File: config.mk
export PLATFORM = asap7
export DESIGN_NAME = hsid_mse_topk
export DESIGN_NICKNAME = d
export VERILOG_FILES = /design/src/rtl/hsid_pkg.sv /design/src/rtl/hsid_mse_topk_slot.sv /design/src/rtl/hsid_mse_topk.sv
export SDC_FILE = /design/constraint.sdc
export NUM_CORES = 1
export LEC_CHECK = 0
export BUFFER_PORTS_ARGS = -buffer_cell BUFx2_ASAP7_75t_R
export CAP_MARGIN = 20
export CORE_MARGIN = 1.5
export CORE_UTILIZATION = 40
export CORNER = BC
export DETAILED_ROUTE_END_ITERATION = 12
export RECOVER_POWER = 50
export SETUP_SLACK_MARGIN = 20.0
export SLEW_MARGIN = 15
export SYNTH_ARGS = -nofsm -noshare
export SYNTH_HDL_FRONTEND = slang
export SYNTH_SLANG_ARGS = --single-unit
File: constraint.sdc
# times in ps, capacitances in fF
create_clock -name clk -period 660 [get_ports clk]
set_input_delay 165 -clock clk [delete_from_list [all_inputs] [get_ports clk]]
set_output_delay 165 -clock clk [all_outputs]
set_load 3 [all_outputs]
File: src/rtl/hsid_pkg.sv
// Shared types and constants for the HSID MSE ranking blocks.
package hsid_pkg;

  localparam int unsigned HSID_WORD_WIDTH       = 32;
  localparam int unsigned HSID_MAX_HSP_LIBRARY  = 64;
  localparam int unsigned HSID_REF_WIDTH        = $clog2(HSID_MAX_HSP_LIBRARY);
  localparam int unsigned HSID_MSE_TOPK_DEFAULT = 4;

  typedef struct packed {
    logic [HSID_WORD_WIDTH-1:0] value;
    logic [HSID_REF_WIDTH-1:0]  ref_id;
  } hsid_mse_entry_t;

  typedef enum logic [1:0] {
    HSID_TOPK_IDLE  = 2'd0,
    HSID_TOPK_ACCUM = 2'd1,
    HSID_TOPK_DONE  = 2'd2
  } hsid_topk_state_e;

endpackage

File: src/rtl/hsid_mse_topk_slot.sv
// One ranked slot of the top-K list: holds, takes the upper neighbour, or takes the input.
module hsid_mse_topk_slot
  import hsid_pkg::*;
#(
  parameter int unsigned WORD_WIDTH = HSID_WORD_WIDTH,
  parameter int unsigned REF_WIDTH  = HSID_REF_WIDTH,
  parameter int unsigned SELECT_MAX = 0
) (
  input  logic                  clk,
  input  logic                  rst,
  input  logic                  flush,
  input  logic                  load,
  input  logic                  filled,
  input  logic                  prev_better,
  input  logic [WORD_WIDTH-1:0] prev_value,
  input  logic [REF_WIDTH-1:0]  prev_ref,
  input  logic [WORD_WIDTH-1:0] in_value,
  input  logic [REF_WIDTH-1:0]  in_ref,
  output logic [WORD_WIDTH-1:0] value,
  output logic [REF_WIDTH-1:0]  ref_id,
  output logic                  better_c
);

  localparam logic [WORD_WIDTH-1:0] SENTINEL =
    (SELECT_MAX != 0) ? {WORD_WIDTH{1'b0}} : {WORD_WIDTH{1'b1}};

  // Strict compare: an equal input lands ahead of this entry; empty slots never win
  always_comb begin
    better_c = 1'b0;
    if (filled) begin
      if (SELECT_MAX != 0) better_c = (value > in_value);
      else                 better_c = (value < in_value);
    end
  end

  always_ff @(posedge clk) begin
    if (rst || flush) begin
      value  <= SENTINEL;
      ref_id <= '0;
    end else if (load && !better_c) begin
      if (prev_better) begin
        value  <= in_value;
        ref_id <= in_ref;
      end else begin
        value  <= prev_value;
        ref_id <= prev_ref;
      end
    end
  end

endmodule

File: src/rtl/hsid_mse_topk.sv
// Sorted top-K tracker of MSE scores with library refs over one sweep.
// Optional HSID_MSE_TOPK_STATS_EN adds per-sweep sample/drop counters.
module hsid_mse_topk
  import hsid_pkg::*;
#(
  parameter int unsigned WORD_WIDTH       = HSID_WORD_WIDTH,
  parameter int unsigned HSI_LIBRARY_SIZE = HSID_MAX_HSP_LIBRARY,
  parameter int unsigned TOP_K            = HSID_MSE_TOPK_DEFAULT,
  parameter int unsigned SELECT_MAX       = 0,
  localparam int unsigned REF_WIDTH       = $clog2(HSI_LIBRARY_SIZE),
  localparam int unsigned CNT_WIDTH       = $clog2(TOP_K + 1),
  localparam int unsigned STAT_WIDTH      = REF_WIDTH + 1
) (
  input  logic                        clk,
  input  logic                        rst,
  input  logic                        clear,
  input  logic                        in_valid,
  output logic                        in_ready,
  input  logic [WORD_WIDTH-1:0]       in_value,
  input  logic [REF_WIDTH-1:0]        in_ref,
  input  logic                        in_last,
  output logic                        out_valid,
  input  logic                        out_ready,
  output logic [TOP_K*WORD_WIDTH-1:0] out_values,
  output logic [TOP_K*REF_WIDTH-1:0]  out_refs,
  output logic [CNT_WIDTH-1:0]        out_count,
  output logic                        busy
`ifdef HSID_MSE_TOPK_STATS_EN
  ,
  output logic [STAT_WIDTH-1:0]       sample_count,
  output logic [STAT_WIDTH-1:0]       dropped_count
`endif
);

  localparam logic [1:0] ST_IDLE  = 2'(HSID_TOPK_IDLE);
  localparam logic [1:0] ST_ACCUM = 2'(HSID_TOPK_ACCUM);
  localparam logic [1:0] ST_DONE  = 2'(HSID_TOPK_DONE);

  logic [1:0] state;
  logic [1:0] state_next;

  logic accept_c;
  logic transfer_c;
  logic flush_c;
  logic drop_c;

  logic [TOP_K-1:0]      better_c;
  logic [WORD_WIDTH-1:0] slot_value [TOP_K];
  logic [REF_WIDTH-1:0]  slot_ref   [TOP_K];

  assign accept_c   = in_valid && in_ready && !clear;
  assign transfer_c = out_valid && out_ready;
  assign flush_c    = clear || transfer_c;
  assign drop_c     = better_c[TOP_K-1];

  // Slot i compares itself against the input; slot 0 sees an always-better virtual neighbour
  for (genvar i = 0; i < TOP_K; i++) begin : g_slot
    logic                  prev_better;
    logic [WORD_WIDTH-1:0] prev_value;
    logic [REF_WIDTH-1:0]  prev_ref;

    if (i == 0) begin : g_head
      assign prev_better = 1'b1;
      assign prev_value  = in_value;
      assign prev_ref    = in_ref;
    end else begin : g_tail
      assign prev_better = better_c[i-1];
      assign prev_value  = slot_value[i-1];
      assign prev_ref    = slot_ref[i-1];
    end

    hsid_mse_topk_slot #(
      .WORD_WIDTH (WORD_WIDTH),
      .REF_WIDTH  (REF_WIDTH),
      .SELECT_MAX (SELECT_MAX)
    ) u_slot (
      .clk         (clk),
      .rst         (rst),
      .flush       (flush_c),
      .load        (accept_c),
      .filled      (CNT_WIDTH'(i) < out_count),
      .prev_better (prev_better),
      .prev_value  (prev_value),
      .prev_ref    (prev_ref),
      .in_value    (in_value),
      .in_ref      (in_ref),
      .value       (slot_value[i]),
      .ref_id      (slot_ref[i]),
      .better_c    (better_c[i])
    );

    assign out_values[i*WORD_WIDTH +: WORD_WIDTH] = slot_value[i];
    assign out_refs[i*REF_WIDTH +: REF_WIDTH]     = slot_ref[i];
  end

  // State register
  always_ff @(posedge clk) begin
    if (rst || clear) state <= ST_IDLE;
    else              state <= state_next;
  end

  // Next-state logic
  always_comb begin
    state_next = state;
    case (state)
      ST_IDLE:  if (accept_c) state_next = in_last ? ST_DONE : ST_ACCUM;
      ST_ACCUM: if (accept_c && in_last) state_next = ST_DONE;
      ST_DONE:  if (transfer_c) state_next = ST_IDLE;
      default:  state_next = ST_IDLE;
    endcase
  end

  // Registered handshake/status outputs follow the next state
  always_ff @(posedge clk) begin
    if (rst || clear) begin
      in_ready  <= 1'b1;
      out_valid <= 1'b0;
      busy      <= 1'b0;
      out_count <= '0;
    end else begin
      in_ready  <= (state_next != ST_DONE);
      out_valid <= (state_next == ST_DONE);
      busy      <= (state_next != ST_IDLE);
      if (transfer_c)
        out_count <= '0;
      else if (accept_c && !drop_c && out_count != CNT_WIDTH'(TOP_K))
        out_count <= out_count + CNT_WIDTH'(1);
    end
  end

`ifdef HSID_MSE_TOPK_STATS_EN
  // Saturating per-sweep counters, frozen in DONE since nothing is accepted there
  always_ff @(posedge clk) begin
    if (rst || flush_c) begin
      sample_count  <= '0;
      dropped_count <= '0;
    end else if (accept_c) begin
      if (sample_count != {STAT_WIDTH{1'b1}})
        sample_count <= sample_count + STAT_WIDTH'(1);
      if (drop_c && dropped_count != {STAT_WIDTH{1'b1}})
        dropped_count <= dropped_count + STAT_WIDTH'(1);
    end
  end
`endif

endmodule

==> results of run 1 <==
## power groups by stage
| stage | Clock [W] | Combinational [W] | Sequential [W] |
|---|---|---|---|
| floorplan | 0 | 0.000141 | 0.000393 |
| global placement | 0 | 0.000166 | 0.000394 |
| detailed placement | 0 | 0.000166 | 0.000394 |
| CTS | 0.000359 | 0.000167 | 0.000382 |
| global route | 0.000371 | 0.000174 | 0.000382 |
| finish | 0.000357 | 0.000167 | 0.000382 |
## sequential cells by signal, summed over array words and instances, names as in the netlist
| name | flops |
|---|---|
| in_ready | 1 |
| g_slot.u_slot.ref_id | 24 |
| state | 2 |
| g_slot.u_slot.value | 128 |
| busy | 1 |
| out_count | 3 |
## per-layer routing
| metal | up-vias | track usage [%] | share of wire [%] |
|---|---|---|---|
| M7 | - | 0 | 0 |
| M6 | 0 | 0 | 0 |
| M5 | 0 | 2.07 | 2.5 |
| M4 | 121 | 3.26 | 10 |
| M3 | 856 | 19.0 | 46 |
| M2 | 7122 | 24.5 | 41 |
| M1 | 5006 | - | - |
## worst register-to-register path: stages, from the launching register on
cell	delay, ps
DFFHQNx1_ASAP7_75t_R	50
XNOR2x2_ASAP7_75t_R	29
OR4x1_ASAP7_75t_R	31
OR5x1_ASAP7_75t_R	38
OR4x1_ASAP7_75t_R	31
AOI21x1_ASAP7_75t_R	30
OR2x2_ASAP7_75t_R	57
BUFx6f_ASAP7_75t_R	35
OA21x2_ASAP7_75t_R	76
AO21x1_ASAP7_75t_R	14
## worst max-delay path by stage
stage / endpoint / cells past startpoint / from / slack (ps)
finish: g_slot[1].u_slot.value[16]$_SDFFE_PP1P_ / 10 / in_value[30] / 177
global route: g_slot[1].u_slot.value[16]$_SDFFE_PP1P_ / 10 / in_value[30] / 183
CTS: g_slot[2].u_slot.value[21]$_SDFFE_PP1P_ / 10 / in_value[22] / 202
detailed placement: g_slot[2].u_slot.value[20]$_SDFFE_PP1P_ / 10 / in_value[22] / 133
global placement: g_slot[2].u_slot.value[21]$_SDFFE_PP1P_ / 10 / in_value[22] / 135
floorplan: g_slot[1].u_slot.value[20]$_SDFFE_PP1P_ / 11 / in_value[31] / 252
## through the flow
stage	setup slack [ps]	power, W	hold WS, ps
floorplan	252	0.000533	35.8
global placement	135	0.000559	37.2
detailed placement	133	0.000560	37.6
CTS	202	0.000908	38.1
global route	183	0.000928	39.1
finish	177	0.000906	38.0
## synthesized netlist by cell type, types with 2 or more instances
cell type / number
AOI22x1_ASAP7_75t_R: 32
BUFx4f_ASAP7_75t_R: 3
XNOR2x1_ASAP7_75t_R: 4
AND3x1_ASAP7_75t_R: 45
NOR2x1_ASAP7_75t_R: 13
AO21x1_ASAP7_75t_R: 232
MAJx2_ASAP7_75t_R: 33
OA22x2_ASAP7_75t_R: 18
BUFx2_ASAP7_75t_R: 95
NOR3x1_ASAP7_75t_R: 4
AND4x1_ASAP7_75t_R: 71
OR2x2_ASAP7_75t_R: 37
BUFx3_ASAP7_75t_R: 16
OR5x1_ASAP7_75t_R: 8
AOI211x1_ASAP7_75t_R: 11
AND5x1_ASAP7_75t_R: 2
AOI21x1_ASAP7_75t_R: 8
DFFHQNx1_ASAP7_75t_R: 159
INVx1_ASAP7_75t_R: 196
OA211x2_ASAP7_75t_R: 21
OAI21x1_ASAP7_75t_R: 10
XNOR2x2_ASAP7_75t_R: 62
BUFx6f_ASAP7_75t_R: 6
AO221x1_ASAP7_75t_R: 3
OR3x1_ASAP7_75t_R: 90
AND2x2_ASAP7_75t_R: 35
OR4x1_ASAP7_75t_R: 22
AO32x1_ASAP7_75t_R: 13
OA21x2_ASAP7_75t_R: 45
OAI22x1_ASAP7_75t_R: 7
XOR2x2_ASAP7_75t_R: 20
NAND2x1_ASAP7_75t_R: 58
AO22x1_ASAP7_75t_R: 5
## logic make-up after synthesis
kind of cell    Yosys count
compound gates          407
flops                   159
fa+ha+maj                33
simple gates            388
buf+inv                 316
xor+xnor                 86
## cell type report
class / instances / area share (%)
inverter: 196 / 4.83
multi-input combinational: 914 / 54.7
timing repair buffer: 213 / 9.00
sequential: 159 / 26.1
clock buffer: 26 / 2.73
tap: 146 / 2.40
clock inverter: 5 / 0.271
==> results by group, run 1 <==
Setup path
  – Crit path top cell by count: OR4x1_ASAP7_75t_R
  – Class of the most critical setup path: input port to flip-flop
  – Critical path, cell by cell: BUFx2 > XNOR2x2 > OR4x1 > OR5x1 > OR4x1 > AOI21x1 > OR2x2 > BUFx6f > OA21x2 > AO21x1
  – Crit path max fanout: 48
  – Standard cell with the maximum stage delay on the critical path: OR2x2_ASAP7_75t_R
  – Req. time, crit path: 711 ps
  – Startpoint kind of the worst setup timing path: input port
  – Worst endpoint data arrival time: 534 ps
  – Top delay family on crit path: simple AND/OR/NAND/NOR gates
  – Register-to-register setup slack: 260 ps
  – RR Startpoint: g_slot[0].u_slot.value[30]$_SDFFE_PP1P_
  – Worst path buffer plus inverter count: 2
  – Worst reg-to-reg path cell count: 9
  – Endpoint of the most critical register-to-register path: g_slot[1].u_slot.value[16]$_SDFFE_PP1P_
  – Worst path max stage delay: 54 ps
  – Worst Setup End Kind: flip-flop

Global route
  – Vias in the first global route: 11500
  – Total gr overflow: 0
  – Largest net degree at the start of global routing: 98
  – Gr usage total: 10.0%
  – First-pass GRT wire length: 6740 um

Final layout
  – Commonest cells after routing, fill and taps aside: AO21x1_ASAP7_75t_R (232), BUFx2_ASAP7_75t_R (203), INVx1_ASAP7_75t_R (196), DFFHQNx1_ASAP7_75t_R (159), OR3x1_ASAP7_75t_R (90)
  – Antenna diode instance count: 0
  – Number of filler instances in the final layout: 2114
  – Number of nets in the finished design: 1545
  – Register Area: 46.4 um2
  – Post-route design area: 178 um2
  – Multi-input logic area: 97.0 um2
  – Utilization after layout: 45.0%
  – Layout cell share with drive strength beyond 1: 34.4%
  – Most common library cell in the layout ignoring fill and taps: AO21x1_ASAP7_75t_R
  – Filler-free cell count of the finished design: 1659
  – Layout Area Growth over Synthesis: 9.99%

Routing
  – Mean number of vias per cell: 7.90
  – Routed M2 length: 1880 um
  – Mean routed wirelength per cell: 2.75 um
  – Routed wire length on M3: 2090 um
  – Detailed-routing iteration count for the pre-antenna-repair pass: 4
  – Post-route DRC violation count: 0
  – DRT iter0 DRCs: 315
  – Wirelength, routed: 4560 um
  – Via count: 13100
  – Routed wl M4: 469 um
  – DRT antenna net count: 0

Floorplan
  – Width of the die: 23.1 um
  – Core Area: 395 um2
  – IO Pins: 202
  – Vertical die dimension: 23.1 um
  – Starting density of the core: 40.9%
  – Die area: 533 um2
  – Cell Rows: 73

Clock tree
  – Clk slew on worst S/H paths: 13 ps
  – Largest buffer count on any clock path: 2
  – Total number of H-tree levels: 4
  – Cts hold-fix bufs: 0
  – Number of buffers inserted to repair setup after CTS: 0
  – CTS tree: done
  – CTS root buffer: BUFx4_ASAP7_75t_R
  – # resized after CTS: 0
  – Total CTS buffers: 17
  – Clock network latency to the later pin of the worst-skew pair: 65 ps
  – CTS sink count: 159

Logic synthesis
  – Sequential share of the synthesized area: 28.7%
  – Ys Warns: 1
  – Post-synthesis sequential element count: 159
  – Avg Cell Area, Syn: 0.116 um2
  – Fraction of the mapped netlist area in adder cells: 2.68%
  – Combinational family with the most area after synthesis: compound AO/OA/AOI/OAI gates
  – Library cell occupying the most area in the post-synthesis netlist: DFFHQNx1_ASAP7_75t_R
  – Count of mapped cells out of synthesis: 1389
  – Number of nets in the synthesized netlist: 1433
  – Commonest register cell after synthesis: DFFHQNx1_ASAP7_75t_R
  – Post-synth top area share: 28.7%
  – Share of the synthesized area in compound gates (AO/OA/AOI/OAI): 26.5%
  – Yosys cell types: 38
  – Top cells by area in the synthesized netlist: DFFHQNx1_ASAP7_75t_R (29%), AO21x1_ASAP7_75t_R (13%), XNOR2x2_ASAP7_75t_R (6.2%)
  – Cell area after technology mapping: 161 um2
  – Xor/xnor cell area share of the yosys netlist: 8.58%
  – Proportion of register bits with asynchronous set or reset after synthesis: 0%
  – Basic-gate share of the synthesized area counting and, or, nand and nor cells: 22.3%

Placed design
  – Number of input and output port buffers inserted: 201
  – HPWL after detailed placement: 3240 um
  – Gpl congestion: 0.575
  – Cell Count Post-Placement: 1628
  – Post-DP Area: 172 um2

Power
  – Switching share of power: 27.2%
  – Part of the power in registers: 42.1%
  – Areal power density over the cells: 5100 nW/um2
  – Logic pwr share: 18.4%
  – Max VDD drop: 1.97 mV
  – Share of total power in the clock network: 39.4%
  – P_int: 0.000659 W
  – Switching power total: 0.000247 W
  – Leakage power of the design: 129 nW

STA
  – Total of endpoints with negative setup slack in the final report: 0
  – Post-route clock period utilization: 73.1%
  – Final Max Slew Viols: 0
  – Summed negative setup slack over all endpoints: 0 ps
  – Relative max-transition margin: 29.0%
  – Final Hold Vio Count: 0
  – Setup repair after global routing missed its margin: no
  – Final worst path period need: 483 ps
  – Achievable Freq: 2.07 GHz
  – Worst Max-Slew Pin Slew: 227 ps
  – Final Skew: 5.00 ps

Min path
  – Startpoint of the lowest-slack hold path: g_slot[3].u_slot.value[21]$_SDFFE_PP1P_
  – Destination of the worst hold path: g_slot[3].u_slot.value[21]$_SDFFE_PP1P_
  – Worst hold path type: flip-flop to flip-flop
  – Number of cells on the worst hold path: 1

Job
  – Max capacitance violation total: 0

Run status
  – Result of the run: finished clean
Note: power is estimated with default switching activity, not from simulation.
==> inputs of run 2 (changes only) <==
clock period = 500 ps   (was 660 ps; I/O delays follow)
==> run 2 against run 1 <==
  * The run now ends with slew limit unresolved
  * Total power increased by 35%
  * Core utilization is 0.42 points higher
  * Clock power up 39%
  * Cell count increased by 0.84%
  * Die area is the same
  * Worst hold slack about the same
  * Combinational power increased by 34%
  * Critical path depth decreased by 4
  * First-iteration DRC count down 15%
  * Clock-buffer cell count up 1
  * Sequential cell count did not move
  * Non-clock buffer count increased by 13
==> results by group, run 2 (synthesis results as in run 1) <==
STA
  – Setup repair after global routing missed its margin: no
  – Achievable Freq: 2.34 GHz
  – Final Skew: 4.51 ps
  – Worst Max-Slew Pin Slew: 550 ps
  – Relative max-transition margin: -71.8%
  – Post-route clock period utilization: 85.5%
  – Final worst path period need: 428 ps
  – Final Hold Vio Count: 0
  – Final Max Slew Viols: 102
  – Worst Hold Slack: 38.0 ps
  – Summed negative setup slack over all endpoints: 0 ps
  – Total of endpoints with negative setup slack in the final report: 0
  – Final setup margin: 72.3 ps

Setup path
  – Worst path max stage delay: 96 ps
  – Worst endpoint data arrival time: 480 ps
  – Top delay family on crit path: simple AND/OR/NAND/NOR gates
  – Crit path max fanout: 105
  – Worst path buffer plus inverter count: 3
  – Crit path top cell by count: BUFx2_ASAP7_75t_R
  – Register-to-register setup slack: 106 ps
  – Req. time, crit path: 552 ps
  – Startpoint kind of the worst setup timing path: input port
  – Class of the most critical setup path: input port to flip-flop
  – Worst reg-to-reg path cell count: 5
  – RR Startpoint: in_ready$_SDFF_PP1_
  – Critical path, cell by cell: BUFx2 > INVx1 > AND3x1 > BUFx2 > NAND2x1 > OA211x2
  – Standard cell with the maximum stage delay on the critical path: NAND2x1_ASAP7_75t_R
  – Endpoint of the most critical register-to-register path: g_slot[0].u_slot.ref_id[4]$_SDFFE_PP0P_
  – Worst Setup End Kind: flip-flop

Placed design
  – Gpl congestion: 0.574
  – Pre-CTS setup slack: 52.0 ps
  – Number of input and output port buffers inserted: 201
  – HPWL after detailed placement: 3320 um
  – Cell Count Post-Placement: 1641

Power
  – Areal power density over the cells: 6850 nW/um2
  – Leakage power of the design: 131 nW
  – Max VDD drop: 3.23 mV

Floorplan
  – Cell Rows: 73
  – Vertical die dimension: 23.1 um
  – IO Pins: 202
  – Width of the die: 23.1 um
  – Starting density of the core: 40.9%
  – Core Area: 395 um2
  – Die area: 533 um2

Global route
  – Total gr overflow: 0
  – Grt M4 use: 3.27%
  – M2 global-route usage: 24.6%
  – Most Used Layer, Global Route: M2
  – Largest net degree at the start of global routing: 106
  – M3 Usage GRT: 19.8%
  – Gr usage total: 10.2%
  – Vias in the first global route: 11800
  – First-pass GRT wire length: 6840 um

Clock tree
  – CTS root buffer: BUFx4_ASAP7_75t_R
  – Total CTS buffers: 17
  – Clk slew on worst S/H paths: 13 ps
  – Number of buffers inserted to repair setup after CTS: 0
  – CTS sink count: 159
  – CTS tree: done
  – Clock network latency to the later pin of the worst-skew pair: 65 ps
  – Cts hold-fix bufs: 0
  – # resized after CTS: 0
  – Total number of H-tree levels: 4
  – Largest buffer count on any clock path: 2

Min path
  – Startpoint of the lowest-slack hold path: g_slot[3].u_slot.value[21]$_SDFFE_PP1P_
  – Destination of the worst hold path: g_slot[3].u_slot.value[21]$_SDFFE_PP1P_
  – Worst hold path type: flip-flop to flip-flop
  – Number of cells on the worst hold path: 1

Final layout
  – Layout Area Growth over Synthesis: 11.0%
  – Filler-free cell count of the finished design: 1673
  – Antenna diode instance count: 0
  – Registers with the most flip-flops: g_slot.u_slot.value x128, g_slot.u_slot.ref_id x24, out_count x3
  – Utilization after layout: 45.4%
  – Commonest cells after routing, fill and taps aside: AO21x1_ASAP7_75t_R (232), BUFx2_ASAP7_75t_R (207), INVx1_ASAP7_75t_R (196), DFFHQNx1_ASAP7_75t_R (159), OR3x1_ASAP7_75t_R (90)
  – Most common library cell in the layout ignoring fill and taps: AO21x1_ASAP7_75t_R
  – Register with the most flip-flops: g_slot.u_slot.value
  – Number of nets in the finished design: 1558
  – Layout cell share with drive strength beyond 1: 35.0%
  – Max FFs per register: 128

Job
  – Max capacitance violation total: 0

Routing
  – DRT iter0 DRCs: 267
  – Wirelength, routed: 4660 um
  – Mean routed wirelength per cell: 2.79 um
  – DRT antenna net count: 0
  – Detailed-routing iteration count for the pre-antenna-repair pass: 4
  – Mean number of vias per cell: 8.00
  – Via count: 13400
  – Post-route DRC violation count: 0

Run status
  – Result of the run: finished with violations
  – Failing checks: slew limit
run 2: where the power goes:
group	switching [W]	total (W)	internal, W	leakage (nW)
registers	0.0000119	0.000504	0.000492	21.2
clock network	0.000202	0.000498	0.000297	5.28
logic	0.000114	0.000224	0.000110	105
total	0.000327	0.00123	0.000899	131
run 2: worst reg2reg max path, delay by kind of cell, from the launching register on:
family | cells | stage delay, ps
AND/OR/NAND/NOR | 2 | 254
AO/OA/AOI/OAI | 1 | 34
buffers and inverters | 2 | 58
flip-flops | 1 | 40
run 2: worst max path at each step:
stage / from / end / slack (ps) / cells after the start
6_report: clear / g_slot[0].u_slot.ref_id[4]$_SDFFE_PP0P_ / 72 / 6
5_1_grt: in_value[30] / g_slot[1].u_slot.value[23]$_SDFFE_PP1P_ / 110 / 10
4_1_cts: in_value[30] / g_slot[1].u_slot.value[22]$_SDFFE_PP1P_ / 122 / 10
3_5_place_dp: in_value[30] / g_slot[1].u_slot.value[25]$_SDFFE_PP1P_ / 52 / 10
3_3_place_gp: in_value[30] / g_slot[1].u_slot.value[22]$_SDFFE_PP1P_ / 55 / 10
2_1_floorplan: in_value[31] / g_slot[1].u_slot.value[20]$_SDFFE_PP1P_ / 132 / 11
run 2: layout make-up:
cell class / instances / area [um2]
timing repair buffer: 226 / 17.3
clock buffer: 27 / 5.28
sequential: 159 / 46.4
inverter: 196 / 8.57
clock inverter: 5 / 0.423
fill: 2123 / 216
tap: 146 / 4.26
multi-input combinational: 914 / 97.0
run 2: routing by layer:
metal  wire length (um)  vias to the layer above
M1                    -                     5033
M2                 1940                     7422
M3                 2160                      801
M4                  456                      134
M5                  109                        0
M6                    0                        0
M7                    0                        -
run 2: per-stage QoR:
step / cell area [um2] / total power [W]
2_1_floorplan: 161 / 0.000704
3_3_place_gp: 174 / 0.000740
3_5_place_dp: 174 / 0.000741
4_1_cts: 179 / 0.00123
5_1_grt: 179 / 0.00125
6_report: 179 / 0.00123
==> inputs of run 3 (changes only) <==
CTS_BUF_LIST = BUFx8_ASAP7_75t_R BUFx16f_ASAP7_75t_R   (was default)
==> run 3 against run 2 <==
  * The run still ends with slew limit unresolved
  * Combinational power about the same
  * Die area is the same
  * Via count is 1.3% lower
  * Largest power group is now clock
  * First-iteration DRC count rose by 21%
  * Register-to-register slack lost 4 ps
  * Non-clock buffer count is the same
  * Setup slack worse by 8.7 ps
  * Cell count unchanged
==> results by group, run 3 (synthesis results as in run 1) <==
Power
  – Share of total power in the clock network: 45.2%
  – Areal power density over the cells: 7370 nW/um2
  – Logic pwr share: 16.9%
  – Max VDD drop: 3.72 mV
  – P_int: 0.000980 W
  – Part of the power in registers: 38.0%
  – Switching share of power: 26.4%
  – Switching power total: 0.000351 W
  – Leakage power of the design: 133 nW

Final layout
  – Registers with the most flip-flops: g_slot.u_slot.value x128, g_slot.u_slot.ref_id x24, out_count x3
  – Post-route design area: 181 um2
  – Number of filler instances in the final layout: 2119
  – Antenna diode instance count: 0
  – Number of nets in the finished design: 1558
  – Multi-input logic area: 97.0 um2
  – Commonest cells after routing, fill and taps aside: AO21x1_ASAP7_75t_R (232), BUFx2_ASAP7_75t_R (203), INVx1_ASAP7_75t_R (199), DFFHQNx1_ASAP7_75t_R (159), OR3x1_ASAP7_75t_R (90)
  – Max FFs per register: 128
  – Register with the most flip-flops: g_slot.u_slot.value
  – Layout cell share with drive strength beyond 1: 34.8%
  – Register Area: 46.4 um2
  – Utilization after layout: 45.7%
  – Most common library cell in the layout ignoring fill and taps: AO21x1_ASAP7_75t_R
  – Layout Area Growth over Synthesis: 11.9%

Setup path
  – Worst Setup End Kind: flip-flop
  – Start point of the critical path: clear
  – Worst endpoint data arrival time: 482 ps
  – Register-to-register setup slack: 102 ps
  – Endpoint of the most critical register-to-register path: g_slot[0].u_slot.ref_id[0]$_SDFFE_PP0P_
  – Crit path max fanout: 105
  – CP endpoint: g_slot[0].u_slot.ref_id[0]$_SDFFE_PP0P_
  – RR Startpoint: in_ready$_SDFF_PP1_
  – Req. time, crit path: 545 ps
  – Worst reg-to-reg path cell count: 5
  – Startpoint kind of the worst setup timing path: input port
  – Class of the most critical setup path: input port to flip-flop

Clock tree
  – Number of buffers inserted to repair setup after CTS: 0
  – CTS tree: done
  – Clk slew on worst S/H paths: 10 ps
  – # resized after CTS: 0
  – Total number of H-tree levels: 4
  – Largest buffer count on any clock path: 2
  – CTS root buffer: BUFx8_ASAP7_75t_R
  – Cts hold-fix bufs: 0
  – Clock network latency to the later pin of the worst-skew pair: 62 ps
  – Total CTS buffers: 17
  – CTS sink count: 159

Floorplan
  – Cell Rows: 73
  – Core Area: 395 um2
  – Vertical die dimension: 23.1 um
  – Starting density of the core: 40.9%
  – IO Pins: 202
  – Die area: 533 um2
  – Width of the die: 23.1 um

Placed design
  – Gpl congestion: 0.574
  – Number of input and output port buffers inserted: 201
  – Post-DP Area: 174 um2
  – HPWL after detailed placement: 3320 um

STA
  – Final Max Slew Viols: 102
  – Final worst path period need: 436 ps
  – Relative max-transition margin: -74.0%
  – Summed negative setup slack over all endpoints: 0 ps
  – Worst Max-Slew Pin Slew: 557 ps
  – Final Skew: 5.79 ps
  – Worst Hold Slack: 38.0 ps
  – Setup repair after global routing missed its margin: no
  – Total of endpoints with negative setup slack in the final report: 0
  – Achievable Freq: 2.29 GHz
  – Final Hold Vio Count: 0
  – Post-route clock period utilization: 87.3%

Routing
  – DRT antenna net count: 0
  – Mean routed wirelength per cell: 2.79 um
  – Detailed-routing iteration count for the pre-antenna-repair pass: 4
  – Mean number of vias per cell: 7.90
  – Via count: 13200
  – DRT iter0 DRCs: 323
  – Wirelength, routed: 4670 um
  – Post-route DRC violation count: 0

Run status
  – Result of the run: finished with violations
  – Failing checks: slew limit

Job
  – Max capacitance violation total: 0

Global route
  – Gr usage total: 10.2%
  – Total gr overflow: 0
  – First-pass GRT wire length: 6850 um
  – Vias in the first global route: 11800
  – Largest net degree at the start of global routing: 106

Min path
  – Worst hold path type: flip-flop to flip-flop
-- run 3: changes by cell type in the layout (fill, tap and decap cells not counted), sizes merged --
cell / before / now
INV: 201 / 206
BUF: 253 / 248
-- run 3: layout make-up --
cell class | count | area share (%)
Multi-Input combinational cell | 914 | 53.7
Sequential cell | 159 | 25.7
Timing Repair Buffer | 226 | 9.56
Inverter | 196 | 4.75
Clock buffer | 22 | 3.58
Tap cell | 146 | 2.36
Clock inverter | 10 | 0.371
-- run 3: power by group through the flow --
stage | logic [W] | clock network, W | registers (W)
floorplan | 0.000185 | 0 | 0.000519
global placement | 0.000220 | 0 | 0.000520
detailed placement | 0.000221 | 0 | 0.000520
CTS | 0.000221 | 0.000606 | 0.000505
global route | 0.000232 | 0.000621 | 0.000506
finish | 0.000224 | 0.000601 | 0.000505
-- run 3: per-stage QoR --
| stage | setup WS (ps) | instances | total power [W] |
|---|---|---|---|
| after CTS | 117 | 1673 | 0.00133 |
| after floorplan | 132 | 1389 | 0.000704 |
| after global routing | 103 | 1673 | 0.00136 |
| after detailed placement | 52.0 | 1641 | 0.000741 |
| final | 63.6 | 1673 | 0.00133 |
| after global placement | 55.1 | 1641 | 0.000740 |
-- run 3: critical path: stages --
cell and delay (ps):
BUFx2_ASAP7_75t_R 13, INVx1_ASAP7_75t_R 6, AND3x1_ASAP7_75t_R 16, BUFx2_ASAP7_75t_R 46
NAND2x1_ASAP7_75t_R 97, OA211x2_ASAP7_75t_R 33
-- run 3: worst min path at each step --
stage,startpoint,slack [ps],cells after the start,end
floorplan,g_slot[3].u_slot.value[0]$_SDFFE_PP1P_,36,1,g_slot[3].u_slot.value[0]$_SDFFE_PP1P_
global placement,g_slot[3].u_slot.value[21]$_SDFFE_PP1P_,37,1,g_slot[3].u_slot.value[21]$_SDFFE_PP1P_
detailed placement,g_slot[3].u_slot.value[21]$_SDFFE_PP1P_,37,1,g_slot[3].u_slot.value[21]$_SDFFE_PP1P_
CTS,g_slot[3].u_slot.value[21]$_SDFFE_PP1P_,38,1,g_slot[3].u_slot.value[21]$_SDFFE_PP1P_
global route,g_slot[3].u_slot.value[21]$_SDFFE_PP1P_,39,1,g_slot[3].u_slot.value[21]$_SDFFE_PP1P_
finish,g_slot[3].u_slot.value[21]$_SDFFE_PP1P_,38,1,g_slot[3].u_slot.value[21]$_SDFFE_PP1P_
-- run 3: routing by layer --
| layer | track usage, % | wire length (um) |
|---|---|---|
| M5 | 2.10 | 110 |
| M2 | 24.6 | 1920 |
| M3 | 19.9 | 2170 |
| M4 | 3.31 | 471 |
| M6 | 0 | 0 |
| M7 | 0 | 0 |
